File: src/rtl/bht_update_queue.sv
// Branch-outcome FIFO between MEM-stage resolution and the global BHT write port,
// plus saturating branch / misprediction counters for performance monitoring.
module bht_update_queue #(
  parameter int unsigned DEPTH = 4
) (
  input  logic        clk,
  input  logic        rst,
  input  logic        resolve_valid,
  input  logic [15:0] resolve_pc,
  input  logic        resolve_taken,
  input  logic        resolve_predicted,
  input  logic        hold,
  output logic        write,
  output logic [15:0] write_pc,
  output logic        taken,
  output logic        full,
  output logic        overflow,
  output logic [15:0] branch_count,
  output logic [15:0] mispredict_count
);

  localparam int unsigned AW = $clog2(DEPTH);
  localparam logic [AW:0] DEPTH_CNT = (AW+1)'(DEPTH);

  logic [16:0]   mem [DEPTH];
  logic [AW-1:0] rd_ptr;
  logic [AW-1:0] wr_ptr;
  logic [AW:0]   count;
  logic          accept;
  logic          drop;

  // Head is always visible; write only qualifies it, so no enqueue bypass exists.
  assign write    = (count != '0) && !hold;
  assign write_pc = mem[rd_ptr][16:1];
  assign taken    = mem[rd_ptr][0];
  assign full     = (count == DEPTH_CNT);

  assign accept = resolve_valid && ((count < DEPTH_CNT) || write);
  assign drop   = resolve_valid && !accept;

  always_ff @(posedge clk or posedge rst) begin
    if (rst) begin
      for (int unsigned i = 0; i < DEPTH; i++) begin
        mem[i] <= '0;
      end
      rd_ptr           <= '0;
      wr_ptr           <= '0;
      count            <= '0;
      overflow         <= 1'b0;
      branch_count     <= '0;
      mispredict_count <= '0;
    end else begin
      if (accept) begin
        mem[wr_ptr] <= {resolve_pc, resolve_taken};
        wr_ptr      <= wr_ptr + 1'b1;
      end
      if (write) begin
        rd_ptr <= rd_ptr + 1'b1;
      end
      case ({accept, write})
        2'b10:   count <= count + 1'b1;
        2'b01:   count <= count - 1'b1;
        default: count <= count;
      endcase
      if (drop) begin
        overflow <= 1'b1;
      end
      if (resolve_valid && (branch_count != '1)) begin
        branch_count <= branch_count + 16'd1;
      end
      if (resolve_valid && (resolve_taken != resolve_predicted) && (mispredict_count != '1)) begin
        mispredict_count <= mispredict_count + 16'd1;
      end
    end
  end

endmodule
File: config.mk
export PLATFORM = asap7
export DESIGN_NAME = bht_update_queue
export DESIGN_NICKNAME = d
export VERILOG_FILES = /design/src/rtl/bht_update_queue.sv
export SDC_FILE = /design/constraint.sdc
export NUM_CORES = 1
export LEC_CHECK = 0
export BUFFER_PORTS_ARGS = -buffer_cell BUFx2_ASAP7_75t_R
export CAP_MARGIN = 20
export CORE_ASPECT_RATIO = 1.2
export CORE_UTILIZATION = 53
export CORNER = BC
export DETAILED_ROUTE_END_ITERATION = 12
export PLACE_DENSITY = 0.84
export SETUP_SLACK_MARGIN = 10.0
export SLEW_MARGIN = 20
export SYNTH_ARGS = -nofsm -noshare
export SYNTH_HDL_FRONTEND = slang
export SYNTH_SLANG_ARGS = --single-unit
File: constraint.sdc
# times in ps, capacitances in fF
create_clock -name clk -period 250 [get_ports clk]
set_input_delay 50 -clock clk [delete_from_list [all_inputs] [get_ports clk]]
set_output_delay 50 -clock clk [all_outputs]
set_load 3 [all_outputs]
==> results of run 1 <==
-- worst max-delay path, delay by kind of cell, from the launching register on --
kind | cells | cell delay [ps]
flops | 1 | 44
buf+inv | 3 | 56
compound gates | 2 | 44
-- routing by layer --
layer,vias to the layer above,part of all wire (%)
M1,2171,-
M2,3262,32
M3,438,53
M4,48,12
M5,0,3.2
M6,0,0
M7,-,0
-- Yosys cell counts --
cell / count / area, µm²
AND2x2: 7 / 0.612
AND3x1: 6 / 0.525
AND4x1: 3 / 0.306
AND5x1: 1 / 0.117
AO211x2: 1 / 0.233
AO21x1: 75 / 6.56
AOI211x1: 3 / 0.525
AOI21x1: 5 / 0.583
BUFx2: 31 / 2.26
BUFx3: 5 / 0.437
BUFx6f: 1 / 0.146
DFFASRHQNx1: 108 / 40.9
INVx1: 95 / 4.16
NAND2x1: 23 / 2.01
NOR2x1: 26 / 2.27
NOR3x1: 1 / 0.160
OA211x2: 20 / 2.33
OA21x2: 70 / 7.14
OAI21x1: 22 / 2.57
OR2x2: 1 / 0.0875
OR3x1: 31 / 2.71
OR4x1: 15 / 1.53
OR4x2: 2 / 0.233
OR5x1: 4 / 0.467
TIEHIx1: 1 / 0.0437
XNOR2x1: 10 / 1.75
XNOR2x2: 18 / 2.89
-- cell families (layout without fill, tap and decap cells) --
logic type,count (synthesis),in the layout
compound gates,196,196
xor+xnor,28,28
buf+inv,132,208
flops,108,108
other cells,1,108
simple gates,120,120
-- final cells by class --
type                       instances  area share (%)
sequential                       108            41.3
tie                              108            4.77
inverter                          95            4.22
clock buffer                      15            1.94
tap                              100            2.94
multi-input combinational        344            36.2
timing repair buffer              98            8.56
-- worst min path at each step --
stage	to	depth (start not counted)	from	slack, ps
after floorplan	overflow	1	overflow	36
after global placement	overflow	1	overflow	38
after detailed placement	overflow	1	overflow	38
after CTS	mispredict_count[2]	2	rst	10
after global routing	mispredict_count[2]	2	rst	9
final	mispredict_count[2]	2	rst	11
-- per-stage QoR --
stage                     power, W  setup WS [ps]
after global routing       0.00380          -6.44
after floorplan            0.00285           51.7
final                      0.00369          0.883
after detailed placement   0.00318           37.4
after CTS                  0.00365           1.94
after global placement     0.00315           39.7
-- power by group --
part / leakage (nW) / internal (W) / switching, W
clock: 1.57 / 0.000190 / 0.000199
sequential: 13.1 / 0.00109 / 0.000249
combinational: 32.0 / 0.00102 / 0.000936
total: 46.7 / 0.00230 / 0.00139
-- state kept, by name, summed over array words and instances (netlist names) --
register / cells
branch_count: 16
wr_ptr: 2
count: 3
mispredict_count: 16
mem: 68
overflow: 1
rd_ptr: 2
-- what timing repair did --
action	in CTS	in global routing
setup buffers	1	4
pin swaps	4	2
resized for setup	24	6
cloned	3	0
setup endpoints to repair	17	18
hold buffers	0	0
==> results by group, run 1 <==
Run status
  – Status: complete, no violations

Floorplanning
  – Die Wd: 13.5 µm
  – Cell Rows: 50
  – Die Area: 212 µm²
  – Core Region: 154 µm²
  – Die H: 15.8 µm
  – I/O pins: 74
  – Starting Density: 54.4%

Placement
  – Half-perimeter wire length after placement: 1150 µm
  – Port Buffers: 73
  – Area after DPL: 95.4 µm²
  – Routability cong.: 0.552
  – Placed insts: 845

Critical path
  – R2R depth: 4
  – Worst-path cell chain: BUFx6f, BUFx6f, OA211x2, AO21x1, BUFx3
  – Worst Path Max Fanout: 27
  – Reg-to-Reg Start: mispredict_count[7]
  – Reg2reg setup slack: 31 ps
  – CP Launch Type: flip-flop
  – Crit path capture: write_pc[15]
  – Critical path startpoint: rd_ptr[0]
  – CP Capture Type: output port
  – Worst r2r dst: mispredict_count[3]
  – Crit-path most repeated cell: BUFx6f
  – CP peak stage delay: 44 ps
  – Worst Path Required: 200 ps
  – Crit Path Class: reg -> out
  – CP max-delay cell: DFFASRHQNx1
  – Worst Path Arrival: 199 ps

Drt
  – M3 routed WL: 881 µm
  – Routed vias/inst: 6.82
  – # DRC: 0
  – Wire per inst: 1.93 µm
  – M2 WL: 540 µm
  – DR vias: 5919
  – M4 WL: 198 µm
  – First-pass DRT Iterations: 4
  – Routed WL: 1670 µm
  – Initial DRC count: 112
  – Post-route ant nets: 0

Final layout
  – Share of layout cells above drive strength 1: 31.1%
  – Final Non-Filler Cells: 868
  – Multi-input logic area: 35.9 µm²
  – Final instance area: 99.1 µm²
  – Layout area overhead: 18.5%
  – Antenna Cells: 0
  – Most frequent cells in the layout: DFFASRHQNx1 (108), TIEHIx1 (108), INVx1 (93)
  – Fin util: 64.4%
  – Seq. cell area: 40.9 µm²
  – Final nets: 786
  – Fill count: 736

Clock tree
  – # H-tree levels: 3
  – CTS root buf: BUFx4
  – CTS tree: built
  – CTS Buffer Depth: 2
  – Skew-Pair Late Insertion Delay: 49 ps
  – Clock-pin slew on the worst setup and hold paths: 21 ps
  – Inserted Clock Buffers: 9
  – Sink Count: 108

Timing
  – Worst Skew: 3.14 ps
  – RSZ-0062 raised after global routing: yes
  – Min Hold Slack: 11.4 ps
  – Transition time at the pin with the least slew margin: 103 ps
  – Final min period: 249 ps
  – Slew Limit Fails: 0
  – Setup TNS: 0 ps
  – Final hold violations: 0
  – Slew HR: 67.8%
  – Final setup violation count: 0
  – Tcrit/Tclk final: 99.6%
  – Max Clock Freq: 4010 MHz

GRT
  – Vias in the first global route: 5688
  – Global-route wire length before repair: 2750 µm
  – Pin count of the biggest net entering global routing: 38
  – Gr usage total: 10.1%
  – Grt M2 use: 21.5%
  – M3 usage: 21.6%
  – Gr busiest metal: M3
  – Global route total overflow: 0
  – GRT M4 Usage: 2.73%

Yosys
  – Part of the Yosys area used for sequential elements: 49.0%
  – Largest family of logic cells by synthesized area: compound AO/OA/AOI/OAI gates
  – Synth Warn #: 1
  – Post-synthesis simple-gate area fraction: 13.2%
  – Gate count of the mapped netlist: 585
  – XOR/XNOR Fraction of Synth Area: 5.55%
  – Synthesized area per cell: 0.143 µm²
  – Post-synth cell types: 27
  – Yosys reg bits: 108
  – Compound-Gate Fraction of Synth Area: 23.9%
  – Adder-cell area share of the yosys netlist: 0%
  – Post-Synthesis Cell Area: 83.6 µm²

Power
  – Peak VDD IR: 9.52 mV
  – Pleak: 46.7 nW
  – Pwr Density: 37200 nW/µm²

Run
  – Max-capacitance violation count: 0

Min path
  – HP Class: in -> async
(Power assumes the default switching activity.)
==> inputs of run 2 (changes only) <==
CORE_ASPECT_RATIO = not set   (was 1.2)
CTS_CLUSTER_SIZE = 24   (was not set)
REMOVE_ABC_BUFFERS = 1   (was not set)
==> results by group, run 2 (synthesis results as in run 1) <==
Timing
  – Slew Limit Fails: 0 (unchanged)
  – Final hold violations: 0 (unchanged)
  – Transition time at the pin with the least slew margin: 149 ps (+45.8 ps)
  – RSZ-0062 raised after global routing: yes
  – Setup TNS: -41.0 ps (-41.0 ps)
  – Slew HR: 53.5% (-14 points)
  – Tcrit/Tclk final: 102% (+2.0 points)
  – Final Worst Setup Slack: -4.17 ps (-5.06 ps)
  – Min Hold Slack: 14.3 ps (+2.90 ps)
  – Final setup violation count: 16 (+16)
  – Worst Skew: 4.15 ps (+1.01 ps)
  – Final min period: 254 ps (+5.06 ps)
  – Max Clock Freq: 3930 MHz (-2.0%)

Final layout
  – Share of layout cells above drive strength 1: 30.9% (-0.17 points)
  – Most frequent cells in the layout: DFFASRHQNx1 (108), TIEHIx1 (108), INVx1 (93)
  – Final instance area: 98.9 µm² (-0.19%)
  – Max reg flops: 68 (unchanged)
  – Top flop regs: mem x68, branch_count x16, mispredict_count x16
  – Fin util: 63.6% (-0.86 points)
  – Final nets: 786 (unchanged)
  – Layout area overhead: 18.3%
  – Most flop-heavy register: mem
  – Antenna Cells: 0 (unchanged)

Floorplanning
  – Die Area: 212 µm² (-0.10%)
  – Die H: 14.6 µm (-7.6%)
  – Starting Density: 53.7% (-0.62 points)
  – Cell Rows: 46 (-8.0%)
  – Core Region: 156 µm² (+1.2%)
  – I/O pins: 74 (unchanged)
  – Die Wd: 14.6 µm (+8.1%)

Critical path
  – CP max-delay cell: DFFASRHQNx1
  – Reg-to-Reg Start: mispredict_count[7]
  – Worst Path Max Fanout: 6 (-78%)
  – Crit Path Class: reg -> out
  – Critical path startpoint: rd_ptr[0]
  – CP Capture Type: output port
  – Worst-path cell chain: BUFx6f, BUFx12f, NAND2x2, OA211x2, AO21x1, BUFx3
  – Worst Path Required: 200 ps (about the same)
  – CP peak stage delay: 48 ps (+4 ps)
  – Worst path buffer plus inverter count: 3 (unchanged)
  – Worst Path Arrival: 204 ps (+5 ps)
  – Reg2reg setup slack: 33 ps (+2 ps)
  – CP delay by family, top: buffers and inverters
  – CP Launch Type: flip-flop

Clock tree
  – Clock-pin slew on the worst setup and hold paths: 24 ps (+3 ps)
  – CTS Buffer Depth: 2 (unchanged)
  – CTS tree: built
  – Skew-Pair Late Insertion Delay: 51 ps (about the same)
  – CTS root buf: BUFx4
  – Inserted Clock Buffers: 9 (unchanged)
  – # H-tree levels: 3 (unchanged)
  – CTS hold repair buffers: 0 (unchanged)
  – Sink Count: 108 (unchanged)

Drt
  – Initial DRC count: 173 (+54%)
  – Routed vias/inst: 6.95 (+1.9%)
  – Routed WL: 1670 µm (-0.12%)
  – # DRC: 0 (unchanged)
  – Post-route ant nets: 0 (unchanged)
  – First-pass DRT Iterations: 4 (unchanged)
  – DR vias: 5984 (+1.1%)
  – Wire per inst: 1.94 µm (+0.69%)

Min path
  – HP Class: in -> reg
  – Hold path startpoint: resolve_pc[6]

Placement
  – Post-Place Worst Slack: 19.9 ps (-17.5 ps)
  – Area after DPL: 94.9 µm² (-0.55%)
  – Port Buffers: 73 (unchanged)
  – Half-perimeter wire length after placement: 1080 µm (-6.7%)
  – Routability cong.: 0.561 (+1.6%)

GRT
  – Global route total overflow: 0 (unchanged)
  – Pin count of the biggest net entering global routing: 109 (+190%)
  – Gr usage total: 9.73% (-0.35 points)
  – Global-route wire length before repair: 2650 µm (-3.6%)
  – Vias in the first global route: 5642 (-0.81%)

Power
  – Pwr Density: 37500 nW/µm² (+0.81%)
  – Pleak: 46.8 nW (+0.24%)
  – Peak VDD IR: 8.91 mV (-6.4%)

Run
  – Max-capacitance violation count: 0 (unchanged)

Run status
  – Failing checks: setup timing
  – Status: finished, violations left
==> run 2: path summary, 6_finish.rpt <==
path / end / cells after the start
max: write_pc[12] / 6
min: mem[24] / 2
max reg2reg: mispredict_count[4] / 4
min reg2reg: overflow / 1
max in group asynchronous: branch_count[3] / 3
min in group asynchronous: mem[0] / 3
==> run 2: routing by layer <==
| metal | up-vias | routed length (µm) | share of wire (%) | track usage [%] |
|---|---|---|---|---|
| M1 | 2172 | - | - | - |
| M2 | 3331 | 551 | 33 | 20.4 |
| M3 | 430 | 861 | 51 | 20.7 |
| M4 | 51 | 210 | 13 | 3.46 |
| M5 | 0 | 49 | 2.9 | 2.76 |
| M6 | 0 | 0 | 0 | 0 |
| M7 | - | 0 | 0 | 0 |
==> run 2: per-stage QoR <==
stage          total power [W]  std cells
2_1_floorplan          0.00282        655
3_3_place_gp           0.00315        833
3_5_place_dp           0.00318        833
4_1_cts                0.00368        857
5_1_grt                0.00382        861
6_report               0.00371        861
==> run 2: power by group <==
part / switching, W / total [W] / internal (W)
Combinational: 0.000954 / 0.00201 / 0.00106
Clock: 0.000221 / 0.000369 / 0.000148
Sequential: 0.000238 / 0.00133 / 0.00109
Total: 0.00141 / 0.00371 / 0.00230
==> run 2: what timing repair did <==
| item | in CTS | in global routing |
|---|---|---|
| setup endpoints to repair | 17 | 18 |
| setup buffers | 2 | 4 |
| cloned | 6 | 0 |
| pin swaps | 15 | 13 |
| gates resized for setup | 38 | 3 |
==> run 2: layout make-up <==
cell class                 count  area (µm²)
clock inverter                 4       0.365
tie                          108        4.72
tap                           92        2.68
clock buffer                  12        1.40
inverter                      95        4.18
timing repair buffer          98        8.81
sequential                   108        40.9
multi-input combinational    344        35.8
fill                         775        56.7
